===== src/rtl/spi_ip_pkg.sv =====
// Shared definitions for the spi_ip responder engine: load-type encodings and
// the frame-sequencer state type.
package spi_ip_pkg;

  // se_load_type_i encoding: bit0 selects word (1) / half-word (0),
  // bit1 selects LSB-first (1) / MSB-first (0).
  localparam logic [1:0] LOAD_HALF_WORD_MSB = 2'b00;
  localparam logic [1:0] LOAD_HALF_WORD_LSB = 2'b10;
  localparam logic [1:0] LOAD_WORD_MSB      = 2'b01;
  localparam logic [1:0] LOAD_WORD_LSB      = 2'b11;

  typedef enum logic [1:0] {
    ST_IDLE  = 2'd0,
    ST_LOAD  = 2'd1,
    ST_SHIFT = 2'd2
  } se_state_e;

endpackage


===== src/rtl/spi_ip_slave_engine_if.sv =====
// Parallel-side port bundle between the responder engine and the register file.
interface spi_ip_slave_engine_if #(
  parameter int PARAM_SR_WIDTH = 16
);
  logic [PARAM_SR_WIDTH-1:0] se_tx_data_i;
  logic                      se_tx_valid_i;
  logic                      se_tx_ready_o;
  logic [PARAM_SR_WIDTH-1:0] se_rx_data_o;
  logic                      se_rx_valid_o;
  logic                      se_underrun_o;
  logic                      se_busy_o;

  // Engine side.
  modport slave (
    input  se_tx_data_i, se_tx_valid_i,
    output se_tx_ready_o, se_rx_data_o, se_rx_valid_o, se_underrun_o, se_busy_o
  );

  // Register-file side.
  modport master (
    output se_tx_data_i, se_tx_valid_i,
    input  se_tx_ready_o, se_rx_data_o, se_rx_valid_o, se_underrun_o, se_busy_o
  );
endinterface


===== src/rtl/spi_ip_sync_edge.sv =====
// Multi-flop synchroniser for an asynchronous pin, with single-cycle rise/fall
// pulses derived from a registered copy of the synchronised level.
module spi_ip_sync_edge #(
  parameter int   STAGES  = 2,
  parameter logic RST_VAL = 1'b0
) (
  input  logic clk_i,
  input  logic rst_i,
  input  logic async_i,
  output logic sync_o,
  output logic rise_o,
  output logic fall_o
);

  logic [STAGES-1:0] r_sync;
  logic              r_prev;
  logic              w_sync;

  assign w_sync = r_sync[STAGES-1];

  // Synchroniser chain plus one-cycle-delayed copy for edge detection.
  always_ff @(posedge clk_i) begin
    if (rst_i) begin
      r_sync <= {STAGES{RST_VAL}};
      r_prev <= RST_VAL;
    end else begin
      // NOTE: non-blocking, so every stage takes its neighbour's old value and the chain really is STAGES flops deep.
      r_sync <= {r_sync[STAGES-2:0], async_i};
      r_prev <= w_sync;
    end
  end

  assign sync_o = w_sync;
  assign rise_o = w_sync & ~r_prev;
  assign fall_o = ~w_sync & r_prev;

endmodule


===== src/rtl/spi_ip_slave_engine.sv =====
// SPI responder engine: synchronises SCK/SS_n/MOSI, shifts a transmit word out
// on MISO and assembles the received word, in all CPOL/CPHA modes, word or
// half-word, MSB- or LSB-first.
module spi_ip_slave_engine
  import spi_ip_pkg::*;
#(
  parameter int PARAM_SR_WIDTH    = 16,
  parameter int PARAM_SYNC_STAGES = 2
) (
  input  logic       se_clk_i,
  input  logic       se_rst_i,
  input  logic       se_sck_i,
  input  logic       se_ss_n_i,
  input  logic       se_mosi_i,
  output logic       se_miso_o,
  output logic       se_miso_oe_o,
  input  logic       se_cpol_i,
  input  logic       se_cpha_i,
  input  logic [1:0] se_load_type_i,
  spi_ip_slave_engine_if.slave se_bus
);

  localparam int W     = PARAM_SR_WIDTH;
  localparam int H     = PARAM_SR_WIDTH / 2;
  localparam int CNT_W = $clog2(PARAM_SR_WIDTH + 1);
  localparam logic [CNT_W-1:0] LEN_WORD = CNT_W'(W);
  localparam logic [CNT_W-1:0] LEN_HALF = CNT_W'(H);

  se_state_e r_state, w_state_next;

  // Synchronised pins and SCK edges.
  logic w_sck, w_sck_rise, w_sck_fall;
  logic w_ss_n, w_ss_rise, w_ss_fall;
  logic [PARAM_SYNC_STAGES-1:0] r_mosi_sync;
  logic w_mosi;
  logic w_unused_sync;

  // Frame configuration captured in LOAD.
  logic r_cpol, r_cpha, r_half, r_lsb;

  // Holding register and shift datapath.
  logic [W-1:0]     r_hold;
  logic             r_hold_full;
  logic [W-1:0]     r_tx_sr;
  logic [W-1:0]     r_rx_sr;
  logic [CNT_W-1:0] r_bit_cnt;

  // Registered outputs.
  logic         r_miso, r_miso_oe, r_rx_valid, r_underrun;
  logic [W-1:0] r_rx_data;

  // Combinational helpers.
  logic             w_lead, w_trail, w_capture, w_launch, w_done, w_oe_next;
  logic [CNT_W-1:0] w_frame_len, w_cnt_next;
  logic [W-1:0]     w_rx_next, w_rx_word, w_tx_fmt;
  logic             w_tx_head, w_first_bit;

  spi_ip_sync_edge #(.STAGES(PARAM_SYNC_STAGES), .RST_VAL(1'b0)) u_sck_sync (
    .clk_i  (se_clk_i),
    .rst_i  (se_rst_i),
    .async_i(se_sck_i),
    .sync_o (w_sck),
    .rise_o (w_sck_rise),
    .fall_o (w_sck_fall)
  );

  // SS_n resets to the deselected level so reset never looks like a select.
  spi_ip_sync_edge #(.STAGES(PARAM_SYNC_STAGES), .RST_VAL(1'b1)) u_ss_sync (
    .clk_i  (se_clk_i),
    .rst_i  (se_rst_i),
    .async_i(se_ss_n_i),
    .sync_o (w_ss_n),
    .rise_o (w_ss_rise),
    .fall_o (w_ss_fall)
  );

  // The FSM works on the SS_n level and on SCK edges only.
  assign w_unused_sync = w_sck ^ w_ss_rise ^ w_ss_fall;

  // MOSI synchroniser, same depth as SCK so data and edge line up.
  always_ff @(posedge se_clk_i) begin
    if (se_rst_i) r_mosi_sync <= '0;
    else          r_mosi_sync <= {r_mosi_sync[PARAM_SYNC_STAGES-2:0], se_mosi_i};
  end
  assign w_mosi = r_mosi_sync[PARAM_SYNC_STAGES-1];

  // Leading edge leaves the CPOL level; CPHA picks which edge captures.
  assign w_lead    = r_cpol ? w_sck_fall : w_sck_rise;
  assign w_trail   = r_cpol ? w_sck_rise : w_sck_fall;
  assign w_capture = (r_state == ST_SHIFT) && (r_cpha ? w_trail : w_lead);
  assign w_launch  = (r_state == ST_SHIFT) && (r_cpha ? w_lead : w_trail);

  // The capture in this cycle is counted before the completion test.
  assign w_frame_len = r_half ? LEN_HALF : LEN_WORD;
  assign w_cnt_next  = r_bit_cnt + {{(CNT_W-1){1'b0}}, w_capture};
  assign w_done      = (r_state == ST_SHIFT) && (w_cnt_next == w_frame_len);

  // A launch drives the bit indexed by the number of captures so far. The
  // tx shifter advances on capture, so its head is always that bit; the
  // redundant launch after the last capture just re-drives the next head.
  assign w_tx_head = r_lsb ? r_tx_sr[0] : r_tx_sr[W-1];

  // Received word including this cycle's capture; LSB-first half-words land
  // in the upper half of the shifter and are moved down on completion.
  always_comb begin
    w_rx_next = r_rx_sr;
    if (w_capture) begin
      w_rx_next = r_lsb ? {w_mosi, r_rx_sr[W-1:1]} : {r_rx_sr[W-2:0], w_mosi};
    end
    w_rx_word = (r_lsb && r_half) ? (w_rx_next >> H) : w_rx_next;
  end

  // Format the holding register for the shifter so the first bit out is
  // always at the head for the chosen bit order; empty gives all zeros.
  always_comb begin
    // NOTE: every always_comb output is assigned a default first, so no path can infer a latch.
    w_tx_fmt = '0;
    if (r_hold_full) begin
      case (se_load_type_i)
        LOAD_HALF_WORD_MSB: w_tx_fmt = {r_hold[H-1:0], {H{1'b0}}};
        LOAD_HALF_WORD_LSB: w_tx_fmt = {{H{1'b0}}, r_hold[H-1:0]};
        default:            w_tx_fmt = r_hold;
      endcase
    end
    w_first_bit = se_load_type_i[1] ? w_tx_fmt[0] : w_tx_fmt[W-1];
  end

  // Next-state and MISO-enable decode.
  always_comb begin
    w_state_next = r_state;
    w_oe_next    = 1'b0;
    case (r_state)
      ST_IDLE: begin
        if (!w_ss_n) w_state_next = ST_LOAD;
      end
      ST_LOAD: begin
        w_state_next = ST_SHIFT;
        w_oe_next    = 1'b1;
      end
      ST_SHIFT: begin
        if (w_done)      w_state_next = w_ss_n ? ST_IDLE : ST_LOAD;
        else if (w_ss_n) w_state_next = ST_IDLE;
        w_oe_next = (w_state_next != ST_IDLE);
      end
      default: w_state_next = ST_IDLE;
    endcase
  end

  // State register.
  always_ff @(posedge se_clk_i) begin
    if (se_rst_i) r_state <= ST_IDLE;
    else          r_state <= w_state_next;
  end

  // Holding register, frame configuration, shifters and output registers.
  always_ff @(posedge se_clk_i) begin
    if (se_rst_i) begin
      // NOTE: data registers are reset as well, because rx data and MISO have defined reset values.
      r_hold      <= '0;
      r_hold_full <= 1'b0;
      r_cpol      <= 1'b0;
      r_cpha      <= 1'b0;
      r_half      <= 1'b0;
      r_lsb       <= 1'b0;
      r_tx_sr     <= '0;
      r_rx_sr     <= '0;
      r_bit_cnt   <= '0;
      r_miso      <= 1'b0;
      r_miso_oe   <= 1'b0;
      r_rx_data   <= '0;
      r_rx_valid  <= 1'b0;
      r_underrun  <= 1'b0;
    end else begin
      r_miso_oe  <= w_oe_next;
      r_rx_valid <= 1'b0;
      r_underrun <= 1'b0;

      if (se_bus.se_tx_valid_i && !r_hold_full) begin
        r_hold      <= se_bus.se_tx_data_i;
        r_hold_full <= 1'b1;
      end

      case (r_state)
        ST_IDLE: r_miso <= 1'b0;
        ST_LOAD: begin
          r_cpol    <= se_cpol_i;
          r_cpha    <= se_cpha_i;
          r_half    <= ~se_load_type_i[0];
          r_lsb     <= se_load_type_i[1];
          r_tx_sr   <= w_tx_fmt;
          r_miso    <= w_first_bit;
          r_rx_sr   <= '0;
          r_bit_cnt <= '0;
          if (r_hold_full) r_hold_full <= 1'b0;
          else             r_underrun  <= 1'b1;
        end
        ST_SHIFT: begin
          if (w_capture) begin
            r_rx_sr   <= w_rx_next;
            r_bit_cnt <= w_cnt_next;
            r_tx_sr   <= r_lsb ? {1'b0, r_tx_sr[W-1:1]} : {r_tx_sr[W-2:0], 1'b0};
          end
          if (w_launch) r_miso <= w_tx_head;
          if (w_done) begin
            r_rx_data  <= w_rx_word;
            r_rx_valid <= 1'b1;
          end
        end
        default: ;
      endcase
    end
  end

  assign se_miso_o            = r_miso;
  assign se_miso_oe_o         = r_miso_oe;
  assign se_bus.se_tx_ready_o = ~r_hold_full;
  assign se_bus.se_rx_data_o  = r_rx_data;
  assign se_bus.se_rx_valid_o = r_rx_valid;
  assign se_bus.se_underrun_o = r_underrun;
  assign se_bus.se_busy_o     = (r_state != ST_IDLE);

endmodule


===== src/flat_wrapper.sv =====
// flat-port wrapper written by rule: the top's interface ports become plain ports
module spi_ip_slave_engine_flat import spi_ip_pkg::*;
#(
  parameter int PARAM_SR_WIDTH    = 16,
  parameter int PARAM_SYNC_STAGES = 2
)
  (se_clk_i, se_rst_i, se_sck_i, se_ss_n_i, se_mosi_i, se_miso_o, se_miso_oe_o, se_cpol_i, se_cpha_i, se_load_type_i, se_bus_se_tx_data_i, se_bus_se_tx_valid_i, se_bus_se_tx_ready_o, se_bus_se_rx_data_o, se_bus_se_rx_valid_o, se_bus_se_underrun_o, se_bus_se_busy_o);
  spi_ip_slave_engine_if #(.PARAM_SR_WIDTH(PARAM_SR_WIDTH)) se_bus_i ();
  input  logic se_clk_i;
  input  logic se_rst_i;
  input  logic se_sck_i;
  input  logic se_ss_n_i;
  input  logic se_mosi_i;
  output logic se_miso_o;
  output logic se_miso_oe_o;
  input  logic se_cpol_i;
  input  logic se_cpha_i;
  input  logic [1:0] se_load_type_i;
  input wire logic [$bits(se_bus_i.se_tx_data_i)-1:0] se_bus_se_tx_data_i;
  input wire logic [$bits(se_bus_i.se_tx_valid_i)-1:0] se_bus_se_tx_valid_i;
  output wire logic [$bits(se_bus_i.se_tx_ready_o)-1:0] se_bus_se_tx_ready_o;
  output wire logic [$bits(se_bus_i.se_rx_data_o)-1:0] se_bus_se_rx_data_o;
  output wire logic [$bits(se_bus_i.se_rx_valid_o)-1:0] se_bus_se_rx_valid_o;
  output wire logic [$bits(se_bus_i.se_underrun_o)-1:0] se_bus_se_underrun_o;
  output wire logic [$bits(se_bus_i.se_busy_o)-1:0] se_bus_se_busy_o;
  assign se_bus_i.se_tx_data_i = se_bus_se_tx_data_i;
  assign se_bus_i.se_tx_valid_i = se_bus_se_tx_valid_i;
  assign se_bus_se_tx_ready_o = se_bus_i.se_tx_ready_o;
  assign se_bus_se_rx_data_o = se_bus_i.se_rx_data_o;
  assign se_bus_se_rx_valid_o = se_bus_i.se_rx_valid_o;
  assign se_bus_se_underrun_o = se_bus_i.se_underrun_o;
  assign se_bus_se_busy_o = se_bus_i.se_busy_o;
  spi_ip_slave_engine #(.PARAM_SR_WIDTH(PARAM_SR_WIDTH), .PARAM_SYNC_STAGES(PARAM_SYNC_STAGES)) u_core (.se_clk_i(se_clk_i), .se_rst_i(se_rst_i), .se_sck_i(se_sck_i), .se_ss_n_i(se_ss_n_i), .se_mosi_i(se_mosi_i), .se_miso_o(se_miso_o), .se_miso_oe_o(se_miso_oe_o), .se_cpol_i(se_cpol_i), .se_cpha_i(se_cpha_i), .se_load_type_i(se_load_type_i), .se_bus(se_bus_i));
endmodule

===== config.mk =====
export PLATFORM = ihp-sg13g2
export DESIGN_NAME = spi_ip_slave_engine_flat
export DESIGN_NICKNAME = d
export VERILOG_FILES = /design/src/rtl/spi_ip_pkg.sv /design/src/rtl/spi_ip_slave_engine_if.sv /design/src/rtl/spi_ip_sync_edge.sv /design/src/rtl/spi_ip_slave_engine.sv /design/src/flat_wrapper.sv
export SDC_FILE = /design/constraint.sdc
export NUM_CORES = 1
export LEC_CHECK = 0
export ABC_AREA = 1
export ABC_CLOCK_PERIOD_IN_PS = 1600
export BUFFER_PORTS_ARGS = -buffer_cell sg13g2_buf_2
export CAP_MARGIN = 0
export CORE_ASPECT_RATIO = 2
export CORE_UTILIZATION = 28
export DETAILED_ROUTE_END_ITERATION = 7
export PLACE_DENSITY = 0.44
export SYNTH_ARGS = -nofsm -noshare
export SYNTH_HDL_FRONTEND = slang
export SYNTH_SLANG_ARGS = --single-unit

===== constraint.sdc =====
create_clock -name se_clk_i -period 1.6 [get_ports se_clk_i]
set_input_delay 0.08 -clock se_clk_i [delete_from_list [all_inputs] [get_ports se_clk_i]]
set_output_delay 0.08 -clock se_clk_i [all_outputs]
set_load 0.01 [all_outputs]

===== ihp-sg13g2_excerpts/config.mk =====
# Excerpt of ihp-sg13g2/config.mk
# The design's config.mk overrides what is set with ?=.
export DONT_USE_CELLS += \
sg13g2_lgcp_1 \
sg13g2_sighold \
sg13g2_slgcp_1 \
sg13g2_dfrbp_2
export MIN_ROUTING_LAYER    ?= Metal2
export MAX_ROUTING_LAYER    ?= Metal5

===== ihp-sg13g2_excerpts/tech.lef =====
# Excerpt of ihp-sg13g2/lef/sg13g2_tech.lef
LAYER Metal2
  TYPE ROUTING ;
  DIRECTION VERTICAL ;
  PITCH 0.48 ;
  WIDTH 0.20 ;
END Metal2
LAYER Metal3
  TYPE ROUTING ;
  DIRECTION HORIZONTAL ;
  PITCH 0.42 ;
  WIDTH 0.20 ;
END Metal3
LAYER Metal4
  TYPE ROUTING ;
  DIRECTION VERTICAL ;
  PITCH 0.48 ;
  WIDTH 0.20 ;
END Metal4
LAYER Metal5
  TYPE ROUTING ;
  DIRECTION HORIZONTAL ;
  PITCH 0.42 ;
  WIDTH 0.20 ;
END Metal5
# Excerpt of ihp-sg13g2/lef/sg13g2_stdcell.lef
SITE CoreSite
  CLASS CORE ;
  SIZE 0.48 BY 3.78 ;
END CoreSite

===== ihp-sg13g2_excerpts/setRC.tcl =====
# Excerpt of ihp-sg13g2/setRC.tcl
# kohm/um and pF/um, for estimates until the routed wires are extracted.
set_layer_rc -layer Metal2 -resistance 2.53519E-03 -capacitance 1.69121E-04
set_layer_rc -layer Metal3 -resistance 1.54329E-03 -capacitance 1.82832E-04
set_layer_rc -layer Metal4 -resistance 6.31424E-04 -capacitance 1.66454E-04
set_layer_rc -layer Metal5 -resistance 6.84051E-04 -capacitance 8.57431E-05
set_wire_rc -signal -resistance 2.07259E-03 -capacitance 1.73072E-04
set_wire_rc -clock -resistance 2.48603E-03 -capacitance 1.44812E-04

===== ihp-sg13g2_excerpts/cells.lib =====
/* Excerpt of the cell library that the flow read, with its values unchanged. Cells: for some kinds
   of gate, the type with the most total area after synthesis of run 1. Some cells of the worst
   setup path after synthesis of run 1 are included. Delay tables are given for some arcs of that
   path. Everything else is left out. */
/* ihp-sg13g2/lib/sg13g2_stdcell_typ_1p20V_25C.lib */
library (sg13g2_stdcell_typ_1p20V_25C) {
  delay_model : table_lookup;
  capacitive_load_unit (1,pf);
  leakage_power_unit : "1pW";
  time_unit : "1ns";
  voltage_unit : "1V";
  input_threshold_pct_fall : 50;
  input_threshold_pct_rise : 50;
  nom_temperature : 25;
  nom_voltage : 1.2;
  output_threshold_pct_fall : 50;
  output_threshold_pct_rise : 50;
  slew_lower_threshold_pct_fall : 20;
  slew_lower_threshold_pct_rise : 20;
  slew_upper_threshold_pct_fall : 80;
  slew_upper_threshold_pct_rise : 80;
  operating_conditions (sg13g2_stdcell_typ_1p20V_25C) {
    process : 1;
    temperature : 25;
    voltage : 1.2;
  }
  lu_table_template (TIMING_DELAY_7x7ds1) {
    variable_1 : input_net_transition;
    variable_2 : total_output_net_capacitance;
  }
  cell (sg13g2_a21oi_1) {
    area : 9.072;
    cell_leakage_power : 114.477;
    pin (Y) {
      direction : "output";
      function : "!((A1*A2)+B1)";
    }
    pin (A1) {
      direction : "input";
      capacitance : 0.00301392;
    }
    pin (A2) {
      direction : "input";
      capacitance : 0.00304949;
    }
    pin (B1) {
      direction : "input";
      capacitance : 0.00287829;
    }
  }
  cell (sg13g2_buf_8) {
    area : 23.5872;
    pin (X) {
      direction : "output";
      function : "A";
      timing () {
        related_pin : "A";
        timing_sense : positive_unate;
        timing_type : combinational;
        cell_fall (TIMING_DELAY_7x7ds1) {
          index_1 ("0.0186, 0.0966, 0.174, 0.3294, 0.6408, 1.263, 2.5074");
          index_2 ("0.001, 0.1872, 0.312, 0.5184, 0.864, 1.44, 2.4");
          values ( \
            "0.0630408, 0.128584, 0.164302, 0.222447, 0.319423, 0.480942, 0.749679", \
            "0.100198, 0.166951, 0.202729, 0.260967, 0.357986, 0.519298, 0.787991", \
            "0.124937, 0.193854, 0.229647, 0.287936, 0.384826, 0.546217, 0.814808", \
            "0.160674, 0.234479, 0.270332, 0.328381, 0.425315, 0.58644, 0.855168", \
            "0.209615, 0.292884, 0.329405, 0.386781, 0.483137, 0.643491, 0.912004", \
            "0.270826, 0.368124, 0.405768, 0.465241, 0.5607, 0.720198, 0.98756", \
            "0.347584, 0.465706, 0.509064, 0.569767, 0.666411, 0.82741, 1.09411" \
          );
        }
      }
    }
    pin (A) {
      direction : "input";
      capacitance : 0.00856578;
    }
  }
  cell (sg13g2_dfrbpq_1) {
    area : 48.9888;
    cell_leakage_power : 510.516;
    pin (Q) {
      direction : "output";
      function : "IQ";
    }
    pin (CLK) {
      direction : "input";
      capacitance : 0.00276968;
    }
    pin (D) {
      direction : "input";
      capacitance : 0.00141962;
    }
    pin (RESET_B) {
      direction : "input";
      capacitance : 0.00508666;
    }
    ff (IQ,IQN) {
      clear : "RESET_B'";
      clocked_on : "CLK";
      next_state : "D";
    }
  }
  cell (sg13g2_nand2_1) {
    area : 7.2576;
    cell_leakage_power : 81.2456;
    pin (Y) {
      direction : "output";
      function : "!(A*B)";
    }
    pin (A) {
      direction : "input";
      capacitance : 0.00288593;
    }
    pin (B) {
      direction : "input";
      capacitance : 0.00297812;
    }
  }
  cell (sg13g2_nand3_1) {
    area : 9.072;
    pin (Y) {
      direction : "output";
      function : "!(A*B*C)";
      timing () {
        related_pin : "B";
        timing_sense : negative_unate;
        timing_type : combinational;
        cell_fall (TIMING_DELAY_7x7ds1) {
          index_1 ("0.0186, 0.0966, 0.174, 0.3294, 0.6408, 1.263, 2.5074");
          index_2 ("0.001, 0.0234, 0.039, 0.0648, 0.108, 0.18, 0.3");
          values ( \
            "0.0533148, 0.188643, 0.281644, 0.435409, 0.692412, 1.12095, 1.83511", \
            "0.0793009, 0.223065, 0.316535, 0.470481, 0.727995, 1.15692, 1.87092", \
            "0.0964369, 0.254611, 0.349713, 0.504202, 0.761771, 1.19054, 1.9057", \
            "0.119542, 0.308527, 0.411013, 0.569884, 0.82877, 1.25777, 1.97299", \
            "0.151558, 0.395689, 0.514605, 0.689952, 0.960926, 1.39386, 2.10871", \
            "0.19783, 0.52577, 0.675432, 0.886294, 1.19177, 1.65365, 2.38264", \
            "0.268195, 0.709684, 0.911292, 1.18024, 1.55747, 2.09096, 2.88425" \
          );
        }
      }
    }
    pin (A) {
      direction : "input";
      capacitance : 0.00287977;
    }
    pin (B) {
      direction : "input";
      capacitance : 0.00300949;
    }
    pin (C) {
      direction : "input";
      capacitance : 0.00297917;
    }
  }
}

Yosys cells after proc, flatten, opt, wreduce, memory -nomap -nowiden

Index checks and enable logic that the tools add are counted.
W data, S select, Z words.

Register bits after elaboration: 87
Input port bits: 26
Output and inout bits: 22
Logic and storage cells: 85

Add/sub/neg operators: 1
Equality and inequality tests: 7
Muxes and demuxes: 33
Bitwise operators: 8
Reduce and logical (&&, ||, !) cells: 17

Operator list:

| kind                 | count |
|---|---|
| $mux W16             | 7 |
| $pmux W16 S2         | 3 |
| $mux W1              | 13 |
| $mux W5              | 2 |
| $pmux W5 S2          | 1 |
| $mux W2              | 4 |
| $not A1 Y1           | 6 |
| $pmux W2 S3          | 1 |
| $reduce_and A2 Y1    | 3 |
| $reduce_bool A2 Y1   | 3 |
| $add A5 B1 Y5        | 1 |
| $eq A5 B5 Y1         | 1 |
| $logic_and A1 B1 Y1  | 5 |
| $eq A2 B2 Y1 const B | 2 |
| $logic_not A2 Y1     | 2 |
| $ne A2 B1 Y1 const B | 2 |
| $reduce_or A2 Y1     | 2 |
| $pmux W1 S3          | 1 |
| $reduce_bool A3 Y1   | 1 |
| $and A1 B1 Y1        | 2 |
| $eq A2 B1 Y1 const B | 1 |
| $ne A2 B2 Y1 const B | 1 |
| $pmux W1 S2          | 1 |
| $logic_not A1 Y1     | 1 |

Longest topological paths before layout

Gate-level depths: netlist of run 1.

Depth in word-level cells: 12
Gate-level depth with buffers: 15
Mapped depth without buffers: 14

By module

A second synthesis of run 1 with hierarchy kept.

Cells, all modules: 612
Area, all modules: 8735.7 µm²

By module, submodules not included:

| module                                | instances | cells an instance | area an instance (µm²) |
|---|---|---|---|
| spi_ip_slave_engine                   | 1         | 585               | 8245.8 |
| spi_ip_sync_edge at u_core.u_ss_sync  | 1         | 14                | 248.6 |
| spi_ip_sync_edge at u_core.u_sck_sync | 1         | 13                | 241.3 |

Worst setup path after synthesis of run 1

OpenSTA, ideal clock, no wires.

Path type: register to register
Start point: register u_core.u_sck_sync.r_sync[1]
End point: register u_core.r_rx_data[14] (netlist: u_core.se_bus.se_rx_data_o[14])
Setup time: 0.119 ns
Data arrival time: 1.345 ns
Data required time: 1.481 ns
Path slack: 0.136 ns
Cell stages (with the launch flop): 14
Buffers on the path: 2
Period minus slack after synthesis: 1.464 ns
Cell sequence: dfrbpq_1 nand3_1 nand3_1 nand2_2 nor3_2 nand4_1 nand2_1 nand3_1 nand2_1 nand3_1 buf_4 buf_8 nand2b_2 nor2b_2

Word-level cells in the longest chain between the ends: 9
Elaborated cells between the ends (all ways): 13
Those cells by class: add/sub: 1; eq/ne: 1; mux: 5; bitwise: 3; reduce/logical: 3

Ends and longest elaborated chain:

| element                            | RTL line                                             | RTL |
|---|---|---|
| start, declared                    | spi_ip_sync_edge.sv:15                               | `logic [STAGES-1:0] r_sync;` |
| start signal, assigned             | spi_ip_sync_edge.sv:24                               | `r_sync <= {STAGES{RST_VAL}};` |
| start signal, assigned             | spi_ip_sync_edge.sv:28                               | `r_sync <= {r_sync[STAGES-2:0], async_i};` |
| $not A1 Y1                         | spi_ip_sync_edge.sv:35                               | `assign fall_o = ~w_sync & r_prev;` |
| $and A1 B1 Y1                      | spi_ip_sync_edge.sv:35                               |  |
| $mux W1 (on tied branches)         | spi_ip_slave_engine.sv:88, spi_ip_slave_engine.sv:89 |  |
| $mux W1 (*)                        | spi_ip_slave_engine.sv:90                            | `assign w_capture = (r_state == ST_SHIFT) && (r_cpha ? w_trail : w_lead);` |
| $logic_and A1 B1 Y1 (*)            | spi_ip_slave_engine.sv:90                            |  |
| $add A5 B1 Y5                      | spi_ip_slave_engine.sv:95                            | `assign w_cnt_next = r_bit_cnt + {{(CNT_W-1){1'b0}}, w_capture};` |
| $eq A5 B5 Y1                       | spi_ip_slave_engine.sv:96                            | `assign w_done = (r_state == ST_SHIFT) && (w_cnt_next == w_frame_len);` |
| $logic_and A1 B1 Y1                | spi_ip_slave_engine.sv:96                            |  |
| $reduce_and A2 Y1 (no source line) | --                                                   |  |
| end signal, assigned               | spi_ip_slave_engine.sv:205                           | `r_rx_data <= w_rx_word;` |
| end, declared                      | spi_ip_slave_engine.sv:50                            | `logic [W-1:0] r_rx_data;` |

Every way passes the cells marked *; elsewhere a longest branch is shown, timed or not.
A chain may end at the register's enable or synchronous reset.

Worst setup path in the final report of run 1

Start point: register u_core.u_sck_sync.r_sync[1]
End point: register u_core.r_rx_data[7] (netlist: u_core.se_bus.se_rx_data_o[7])

The elaborated chain is that of the path after synthesis.

Cells and area after synthesis of run 1, for the excerpt's cell types

Cells by type:

| cell             | count | area (µm²) |
|---|---|---|
| dfrbpq_1         | 87    | 4262.0 |
| nand2_1          | 106   | 769.3 |
| a21oi_1          | 74    | 671.3 |
| nand3_1          | 43    | 390.1 |
| buf_8            | 2     | 47.2 |
| other types (23) | 265   | 2243.9 |
| all cells        | 577   | 8383.9 |

Worst setup path after synthesis of run 1, arc by arc

OpenSTA, ideal clock, no wires.

Path type: register to register
Clock arrival at the launching flip-flop: 0.0000 ns

Arcs:

| cell     | pins     | edges        | input transition (ns) | fanout | load capacitance (pF) | arc delay (ns) | output arrival (ns) |
|---|---|---|---|---|---|---|---|
| dfrbpq_1 | CLK to Q | rise to rise | 0.0000                | 3      | 0.0176                | 0.1957         | 0.1957 |
| nand3_1  | C to Y   | rise to fall | 0.0810                | 2      | 0.0058                | 0.1077         | 0.3034 |
| nand3_1  | B to Y   | fall to rise | 0.0779                | 2      | 0.0086                | 0.0761         | 0.3795 |
| nand2_2  | A to Y   | rise to fall | 0.0618                | 2      | 0.0082                | 0.0571         | 0.4366 |
| nor3_2   | C to Y   | fall to rise | 0.0444                | 4      | 0.0139                | 0.1127         | 0.5493 |
| nand4_1  | A to Y   | rise to fall | 0.1246                | 5      | 0.0170                | 0.2265         | 0.7758 |
| nand2_1  | A to Y   | fall to rise | 0.2244                | 1      | 0.0031                | 0.0699         | 0.8457 |
| nand3_1  | C to Y   | rise to fall | 0.0589                | 1      | 0.0028                | 0.0818         | 0.9275 |
| nand2_1  | A to Y   | fall to rise | 0.0557                | 1      | 0.0031                | 0.0397         | 0.9672 |
| nand3_1  | B to Y   | rise to fall | 0.0306                | 1      | 0.0036                | 0.0728         | 1.0400 |
| buf_4    | A to X   | fall to fall | 0.0629                | 9      | 0.0312                | 0.1048         | 1.1448 |
| buf_8    | A to X   | fall to fall | 0.0396                | 10     | 0.0501                | 0.0904         | 1.2352 |
| nand2b_2 | B to Y   | fall to rise | 0.0347                | 1      | 0.0027                | 0.0267         | 1.2619 |
| nor2b_2  | B_N to Y | rise to rise | 0.0253                | 1      | 0.0014                | 0.0830         | 1.3450 |

Data arrival time: 1.3450 ns
Data required time: 1.4805 ns
Path slack: 0.1355 ns

==> results of run 1 <==
==> area by class of cell <==
cell class                      count  area (um^2)  area share
Sequential cell                    87         4267      0.3740
Multi-Input combinational cell    389         3496      0.3064
Timing Repair Buffer              185         1843      0.1616
Clock buffer                       17        749.3     0.06567
Tie cell                           87        631.4     0.05533
Inverter                           66        373.8     0.03276
Clock inverter                      9        48.99    0.004293
==> worst reg2reg max path: cells and delay by family (launching register included) <==
family | cells | stage delay, ns
xor+xnor | 1 | 0.11
buf+inv | 5 | 0.37
simple gates | 10 | 0.91
flops | 1 | 0.20
==> sequential cells by signal, indices dropped and copies added (netlist names), 2 cells and up <==
name	flops
u_core.r_bit_cnt	5
u_core.r_state	2
u_core.r_hold	16
u_core.u_ss_sync.r_sync	2
u_core.r_tx_sr	16
u_core.se_bus.se_rx_data_o	16
u_core.u_sck_sync.r_sync	2
u_core.r_rx_sr	16
u_core.r_mosi_sync	2
==> routing by layer <==
layer / GRT usage / routed length [um] / up-vias
Metal3: 0.07228 / 6130 / 80
Metal1: - / - / 2397
Metal2: 0.1806 / 11960 / 1906
Metal5: 0 / 0 / -
Metal4: 0.004323 / 1000 / 0
==> cells in the final DEF (no fill, tap or decap), drive strengths merged <==
master	n
inv	75
tiehi	87
nor2b	24
nand2b	15
and2	2
a221oi	6
buf	178
and3	1
o21ai	55
a22oi	13
nand4	3
nor3	7
nand2	108
nand3	43
dfrbpq	87
dlygate4sd3	24
nor2	36
xnor2	2
a21oi	74
==> per-stage QoR <==
stage                     hold slack, ns  cells
after CTS                      0.0002210    838
final                            0.01904    840
after global placement            0.2339    762
after detailed placement          0.2359    762
after floorplan                   0.1618    663
after global routing            0.004996    840
==> kinds of logic (layout without fill, tap and decap cells) <==
kind of cell	after synthesis	in the layout
compound gates	148	148
xor+xnor	2	2
buf+inv	100	277
flops	87	87
other cells	1	87
simple gates	239	239
==> power groups by stage <==
stage | clock (mW) | combinational, mW | sequential, mW
3_5_place_dp | 0 | 0.197 | 3.05
2_1_floorplan | 0 | 0.120 | 3.04
3_3_place_gp | 0 | 0.196 | 3.05
6_report | 2.24 | 0.241 | 3.03
5_1_grt | 2.38 | 0.276 | 3.03
4_1_cts | 2.29 | 0.238 | 3.02
==> repair_timing <==
action	4_1_cts	5_1_grt
pin swaps	8	10
endpoints found under the hold margin	28	0
gates resized for setup	13	19
setup buffers	26	9
hold buffers	24	0
endpoints found under the setup margin	19	39
==> how the worst max path moves through the flow <==
stage,from,to
global route,u_core.u_sck_sync.r_sync[1]$_SDFF_PP0_,u_core.se_bus.se_rx_data_o[9]$_SDFFE_PP0P_
floorplan,u_core.u_sck_sync.r_sync[1]$_SDFF_PP0_,u_core.se_bus.se_rx_data_o[14]$_SDFFE_PP0P_
CTS,u_core.r_cpol$_SDFFE_PP0P_,u_core.se_bus.se_rx_data_o[9]$_SDFFE_PP0P_
detailed placement,u_core.u_sck_sync.r_sync[1]$_SDFF_PP0_,u_core.se_bus.se_rx_data_o[5]$_SDFFE_PP0P_
finish,u_core.u_sck_sync.r_sync[1]$_SDFF_PP0_,u_core.se_bus.se_rx_data_o[7]$_SDFFE_PP0P_
global placement,u_core.u_sck_sync.r_sync[1]$_SDFF_PP0_,u_core.se_bus.se_rx_data_o[9]$_SDFFE_PP0P_
==> impl_metrics.toml, run 1 <==
[power]
p_per_area_mw_per_mm2 = 482.3
combPwrFrac = 0.044
swShare = 0.1605
cellLeakagePower_nw = 1186
pwr-share-seq = 0.550
power_mw = 5.503
clkPwrFrac = 0.406
ir_drop_mv = 7.765
p_sw_mw = 0.8830
p_int_mw = 4.619

[outcome]
outcome = "finished with violations"
violations = "fanout limit, setup timing"

[critical_path]
cp.depth = 16
end_kind = "register"
rr_endpoint = "u_core.se_bus.se_rx_data_o[7]$_SDFFE_PP0P_"
critPathLaunchType = "register"
timing.rr.start = "u_core.u_sck_sync.r_sync[1]$_SDFF_PP0_"
critPathMaxStageDelay_ns = 0.20
worstPathCellList = "inv_4, nand3_1, nand3_1, inv_2, nor3_2, buf_1, nand2_1, xnor2_1, nand2b_2, buf_1, nand2b_1, nor2_2, buf_2, nand3_1, nand2_2, nor2b_2"
worst-path-buf-inv = 5
critPathMostFrequentCell = "nand3_1"
path_max_fanout = 5
cp_slowest_cell = "dfrbpq_2"
critPathKind = "register to register"
ff2ff_path_depth = 16
cp.required_ns = 1.79
critPathTopFamily = "simple AND/OR/NAND/NOR gates"
regToRegSetupSlack_ns = -0.10
arrival_ns = 1.89

[grt]
antenna_found_initial = 0
grt_max_degree = 17
grt_pass1_vias = 4487
grt.total_usage = 0.06148
grt_pass1_wl_um = 30070
overflow = 0

[yosys]
synth_mux_area_frac = 0
synth.avg_cell_area_um2 = 14.53
netlist_area_mm2 = 0.008384
synth_comb_area_leader = "simple AND/OR/NAND/NOR gates"
synth_seq_cells = 87
ys_warn_count = 1
synth-simple-area-share = 0.2398
synthTopCellsByCount = "106 x nand2_1, 87 x dfrbpq_1, 74 x a21oi_1, 62 x inv_1, 55 x o21ai_1"
yosysUniqueCellTypes = 28
synth_top_cell_by_area = "dfrbpq_1"
synthTopCellsByArea = "dfrbpq_1 51%, nand2_1 9.2%, a21oi_1 8.0%"
ys.flop_type = "dfrbpq_1"
synth_compound_area_frac = 0.1668
ys_seq_area_frac = 0.5084
synth_xor_area_frac = 0.003463
yosysMostFrequentCell = "nand2_1"
synth_top_cell_area_share = 0.5084
syn_inst = 577

[clocking]
clkSinkCount = 87
ctsLongestPathBuffers = 2
htreeDepth = 4
clk_latency_ns = 0.30
cts_tree = "built"
cts_root_buffer = "buf_8"
cts_buffers = 17
clk_pin_slew_ns = 0.03

[die]
core_mm2 = 0.02949
die_h_um = 279.7
ios = 48
start_util = 0.2843
die_area_mm2 = 0.04402
nWellTaps = 0
die_w_um = 157.4
row_count = 64

[timing]
setup_viol = 19
worst_pin_slew_ns = 0.4078
rsz0062_at_grt = "yes"
fin_skew_ns = 0.007914
slew_headroom = 0.8374
finalCritPeriodShare = 1.064
setup_tns_ns = -1.570
drv_fanout = 1
hold_viol = 0
fin_ws_ns = -0.1023
drv_slew = 0
finalCriticalPeriod_ns = 1.702
fmax_mhz = 587.4

[worst_hold_path]
whs_endpoint = "u_core.r_lsb$_SDFFE_PP0P_"
hold_start = "se_load_type_i[1]"
holdPathStages = 3
min-delay-path-class = "input pin to register"

[route]
via_count = 4383
firstDrtPassIters = 4
drc_errors = 0
viasPerCell = 5.218
drtIter0Drc = 363
wirelength_um = 19100
wl_per_cell_um = 22.73
postRouteAntennaNets = 0

[layout]
final_nets = 859
postLayoutCellArea_mm2 = 0.01141
syn2layout_area_growth_pct = 36.10
nFillCells = 1912
antenna_cells = 0
final_util = 0.3869
drive_gt1_frac = 0.1583

[placed_design]
place_ws_ns = -0.1010
dpl.hpwl_um = 14950
portBuffers = 47
placedInstanceArea_mm2 = 0.009885
routabilityCongestion = 0.4819

[flow_run]
drv_cap = 0
Note: power is estimated with default switching activity, not from simulation.
==> run 2, diff against run 1 <==
--- a/config.mk
+++ b/config.mk
@@ -13,6 +13,7 @@
 export CORE_UTILIZATION = 28
 export DETAILED_ROUTE_END_ITERATION = 7
 export PLACE_DENSITY = 0.44
+export RECOVER_POWER = 100
 export SYNTH_ARGS = -nofsm -noshare
 export SYNTH_HDL_FRONTEND = slang
 export SYNTH_SLANG_ARGS = --single-unit
==> impl_metrics.toml, run 2 (synthesis results as in run 1) <==
[timing]
drv_fanout = 1
rsz0062_at_grt = "yes"
worst_pin_slew_ns = 0.4096
finalCriticalPeriod_ns = 1.714
setup_viol = 19
fmax_mhz = 583.5
finalCritPeriodShare = 1.071
slew_headroom = 0.8366
drv_slew = 0
fin_ws_ns = -0.1139
hold_viol = 0
fin_skew_ns = 0.008333

[critical_path]
timing.rr.start = "u_core.u_sck_sync.r_sync[1]$_SDFF_PP0_"
cp.required_ns = 1.79
path_max_fanout = 5
rr_endpoint = "u_core.se_bus.se_rx_data_o[7]$_SDFFE_PP0P_"
arrival_ns = 1.90
end_kind = "register"
startpoint = "u_core.u_sck_sync.r_sync[1]$_SDFF_PP0_"
ff2ff_path_depth = 16
cp-endpoint = "u_core.se_bus.se_rx_data_o[7]$_SDFFE_PP0P_"
regToRegSetupSlack_ns = -0.11
critPathLaunchType = "register"
critPathKind = "register to register"

[layout]
final_nets = 859
mostFrequentLayoutCells = "112 x buf_1, 94 x nand2_1, 87 x tiehi"
final_common_cell = "buf_1"
register_area_mm2 = 0.004267
antenna_cells = 0
drive_gt1_frac = 0.1298
multi_input_comb_area_mm2 = 0.003496
finalNonFillerCells = 840
nFillCells = 1922
syn2layout_area_growth_pct = 35.58

[clocking]
cts_tree = "built"
clk_latency_ns = 0.30
cts_buffers = 17
clkSinkCount = 87
ctsLongestPathBuffers = 2
htreeDepth = 4
clk_pin_slew_ns = 0.03
cts_root_buffer = "buf_8"

[route]
via_count = 4413
viasPerCell = 5.254
drc_errors = 0
postRouteAntennaNets = 0
firstDrtPassIters = 4
drtIter0Drc = 343
wirelength_um = 19140
wl_per_cell_um = 22.78

[die]
die_h_um = 279.7
nWellTaps = 0
start_util = 0.2843
ios = 48
die_area_mm2 = 0.04402
die_w_um = 157.4
core_mm2 = 0.02949
row_count = 64

[power]
ir_drop_mv = 8.138
power_mw = 5.505
p_per_area_mw_per_mm2 = 484.3
cellLeakagePower_nw = 1186

[grt]
antenna_found_initial = 0
grt.total_usage = 0.06148
overflow = 0
grt_max_degree = 17
grt_pass1_vias = 4487
grt_pass1_wl_um = 30070

[worst_hold_path]
min-delay-path-class = "input pin to register"

[placed_design]
dp_cells = 762
portBuffers = 47
dpl.hpwl_um = 14950
routabilityCongestion = 0.4819

[outcome]
outcome = "finished with violations"
violations = "fanout limit, setup timing"

[flow_run]
drv_cap = 0
-- run 2: cell types whose count changed in the layout (fill, tap and decap cells not counted) --
cell   previous run  this run
buf_1            88       112
buf_2            62        38
-- run 2: power breakdown --
part           internal [mW]  switching (mW)
Clock                   1.51           0.726
Sequential              3.00          0.0239
Combinational          0.104           0.137
-- run 2: worst min path at each step --
stage	endpoint	slack, ns	cells after the start	start
after floorplan	u_core.r_half$_SDFFE_PP0P_	0.16	1	se_load_type_i[0]
after global placement	u_core.r_mosi_sync[0]$_SDFF_PP0_	0.23	2	se_mosi_i
after detailed placement	u_core.r_mosi_sync[0]$_SDFF_PP0_	0.24	2	se_mosi_i
after CTS	u_core.r_lsb$_SDFFE_PP0P_	0.0002	3	se_load_type_i[1]
after global routing	u_core.r_lsb$_SDFFE_PP0P_	0.005	3	se_load_type_i[1]
final	u_core.r_lsb$_SDFFE_PP0P_	0.02	3	se_load_type_i[1]
-- run 2: cell type report --
class | count | share of cell area
clock buffers | 17 | 0.06592
clock inverters | 9 | 0.004310
inverters | 66 | 0.03288
multi-input cells | 389 | 0.3076
flip-flops and latches | 87 | 0.3754
tie cells | 87 | 0.05555
repair buffers | 185 | 0.1583
-- run 2: critical path, stage by stage (launching register included) --
cell	delay (ns)
dfrbpq_2	0.20
inv_4	0.03
nand3_1	0.12
nand3_1	0.09
inv_2	0.04
nor3_2	0.14
buf_1	0.11
nand2_1	0.06
xnor2_1	0.11
nand2b_2	0.13
buf_1	0.07
nand2b_1	0.09
nor2_2	0.12
buf_2	0.12
nand3_1	0.09
nand2_2	0.05
nor2b_2	0.03
-- run 2: what timing repair did --
action,in CTS,in global routing
gates resized for setup,13,19
hold endpoints to repair,28,0
pin swaps,8,10
setup buffers,26,9
setup endpoints to repair,19,39
hold buffers,24,0
-- run 2: stage by stage --
stage | worst slack [ns] | utilization | TNS [ns] | cell area [um^2] | hold WS [ns]
2_1_floorplan | 0.1355 | - | 0 | 9009 | 0.1618
3_5_place_dp | -0.1010 | 0.3351 | -1.070 | 9885 | 0.2359
5_1_grt | -0.2473 | 0.3854 | -4.837 | 11370 | 0.004996
4_1_cts | -0.07490 | 0.3836 | -0.8239 | 11310 | 0.0002210
3_3_place_gp | -0.03104 | 0.3351 | -0.2325 | 9885 | 0.2339
6_report | -0.1139 | 0.3854 | -1.783 | 11370 | 0.01943
-- run 2: metal layers --
layer / vias to the layer above / share of wire / routed length (um) / global-route usage
Metal5: - / 0 / 0 / 0
Metal3: 65 / 0.32 / 6167 / 0.07228
Metal4: 0 / 0.031 / 588 / 0.004323
Metal1: 2396 / - / - / -
Metal2: 1952 / 0.65 / 12380 / 0.1806
==> run 3, diff against run 2 <==
--- a/config.mk
+++ b/config.mk
@@ -6,12 +6,14 @@
 export NUM_CORES = 1
 export LEC_CHECK = 0
 export ABC_AREA = 1
-export ABC_CLOCK_PERIOD_IN_PS = 1600
+export ABC_CLOCK_PERIOD_IN_PS = 2100
 export BUFFER_PORTS_ARGS = -buffer_cell sg13g2_buf_2
 export CAP_MARGIN = 0
 export CORE_ASPECT_RATIO = 2
 export CORE_UTILIZATION = 28
+export CTS_BUF_LIST = sg13g2_buf_4
 export DETAILED_ROUTE_END_ITERATION = 7
+export GPL_ROUTABILITY_DRIVEN = 1
 export PLACE_DENSITY = 0.44
 export RECOVER_POWER = 100
 export SYNTH_ARGS = -nofsm -noshare
==> constraint.sdc (replaced) <==
create_clock -name se_clk_i -period 2.1 [get_ports se_clk_i]
set_input_delay 0.105 -clock se_clk_i [delete_from_list [all_inputs] [get_ports se_clk_i]]
set_output_delay 0.105 -clock se_clk_i [all_outputs]
set_load 0.01 [all_outputs]
==> impl_metrics.toml, run 3 (synthesis results as in run 1) <==
[timing]
worst_pin_slew_ns = 0.3464
fin_skew_ns = 0.01110
drv_slew = 0
finalCritPeriodShare = 0.8847
hold_viol = 0
slew_headroom = 0.8618
rsz0062_at_grt = "no"
drv_fanout = 1
setup_tns_ns = 0
finalCriticalPeriod_ns = 1.858
hold_ws_ns = 0.04298
fmax_mhz = 538.3
setup_viol = 0

[grt]
grt_pass1_vias = 4225
grt_pass1_wl_um = 27800
antenna_found_initial = 0
overflow = 0
grt.total_usage = 0.05712
grt_max_degree = 17

[outcome]
violations = "fanout limit"
outcome = "finished with violations"

[route]
via_count = 4232
dr_wl_metal4_um = 1234
wirelength_um = 17660
wl_metal3_um = 5953
drtIter0Drc = 247
viasPerCell = 5.454
postRouteAntennaNets = 0
wl_per_cell_um = 22.75
drc_errors = 0
firstDrtPassIters = 4
drt-metal2-wl_um = 10470

[critical_path]
cp_slowest_cell = "nand3_1"
critPathKind = "register to register"
worstPathCellList = "inv_1, nor2_2, nand2_2, nor3_2, nand2_1, xnor2_1, nand2b_1, a21oi_1, nand3_1, buf_2, nand2b_2, nor2b_2"
path_max_fanout = 8
end_kind = "register"
critPathLaunchType = "register"
arrival_ns = 2.03
cp.required_ns = 2.27
critPathMaxStageDelay_ns = 0.26
ff2ff_path_depth = 12

[layout]
antenna_cells = 0
drive_gt1_frac = 0.09278
finalNonFillerCells = 776
final_common_cell = "nand2_1"
register_area_mm2 = 0.004262
nFillCells = 2006
multi_input_comb_area_mm2 = 0.003438
mostFrequentLayoutCells = "106 x nand2_1, 87 x dfrbpq_1, 87 x tiehi"
final_nets = 795
postLayoutCellArea_mm2 = 0.01016
syn2layout_area_growth_pct = 21.16

[clocking]
ctsLongestPathBuffers = 2
cts_root_buffer = "buf_4"
clk_pin_slew_ns = 0.05
cts_tree = "built"
clk_latency_ns = 0.30
clkSinkCount = 87
htreeDepth = 4
cts_buffers = 17
cts_resized = 0

[die]
row_count = 64
core_mm2 = 0.02949
ios = 48
die_h_um = 279.7
start_util = 0.2843
nWellTaps = 0
die_w_um = 157.4
die_area_mm2 = 0.04402

[placed_design]
routabilityCongestion = 0.4841
portBuffers = 47
dpl.hpwl_um = 14350
placedInstanceArea_mm2 = 0.009502
dp_cells = 723

[flow_run]
drv_cap = 0

[power]
power_mw = 3.166
ir_drop_mv = 3.647
cellLeakagePower_nw = 1231
p_per_area_mw_per_mm2 = 311.6

[worst_hold_path]
holdPathStages = 3
min-delay-path-class = "input pin to register"
## run 3: cell count changes in the layout (fill, tap and decap cells not counted), sizes merged
cell / delta
buf: -64
## run 3: metal layers
| metal | track usage | part of all wire | vias to the layer above |
|---|---|---|---|
| Metal4 | 0.004223 | 0.070 | 0 |
| Metal2 | 0.1641 | 0.59 | 1853 |
| Metal3 | 0.06993 | 0.34 | 107 |
| Metal5 | 0 | 0 | - |
| Metal1 | - | - | 2272 |
## run 3: path summary, 6_finish.rpt
| kind | from | to | slack [ns] |
|---|---|---|---|
| hold / removal | se_bus_se_tx_valid_i | u_core.r_hold_full$_SDFF_PP0_ | 0.04 |
| setup reg to reg | u_core.r_state[1]$_SDFFE_PP0P_ | u_core.se_bus.se_rx_data_o[4]$_SDFFE_PP0P_ | 0.24 |
| hold reg to reg | u_core.u_sck_sync.r_sync[0]$_SDFF_PP0_ | u_core.u_sck_sync.r_sync[1]$_SDFF_PP0_ | 0.26 |
| setup / recovery | u_core.r_state[1]$_SDFFE_PP0P_ | u_core.se_bus.se_rx_data_o[4]$_SDFFE_PP0P_ | 0.24 |
## run 3: metrics by stage
step | setup slack, ns | utilization
6_report | 0.2421 | 0.3444
3_3_place_gp | 0.2121 | 0.3222
3_5_place_dp | 0.1533 | 0.3222
5_1_grt | 0.03853 | 0.3444
4_1_cts | 0.1287 | 0.3455
2_1_floorplan | 0.6355 | -
## run 3: final cells by class
class | instances | share of cell area
sequential | 87 | 0.4195
multi-input combinational | 389 | 0.3385
timing repair buffer | 121 | 0.1145
tie | 87 | 0.06215
inverter | 66 | 0.03626
clock buffer | 17 | 0.02429
clock inverter | 9 | 0.004822
## run 3: critical path, delay by kind of cell, from the launching register on
kind / cells / cell delay, ns
xor gates and xnor gates: 1 / 0.11
AOI/OAI and AO/OA: 1 / 0.09
and+or+nand+nor: 8 / 1.03
buffers and inverters: 2 / 0.28
DFF: 1 / 0.22
## run 3: what timing repair did
| item | CTS | global route |
|---|---|---|
| endpoints found under the hold margin | 27 | 0 |
| hold buffers | 24 | 0 |
| setup endpoints to repair | 0 | 17 |
| setup buffers | 0 | 3 |
## run 3: power by group
| part | total [mW] | switching [mW] | internal [mW] |
|---|---|---|---|
| logic | 0.168 | 0.0999 | 0.0679 |
| registers | 2.29 | 0.0171 | 2.27 |
| clock network | 0.706 | 0.396 | 0.309 |
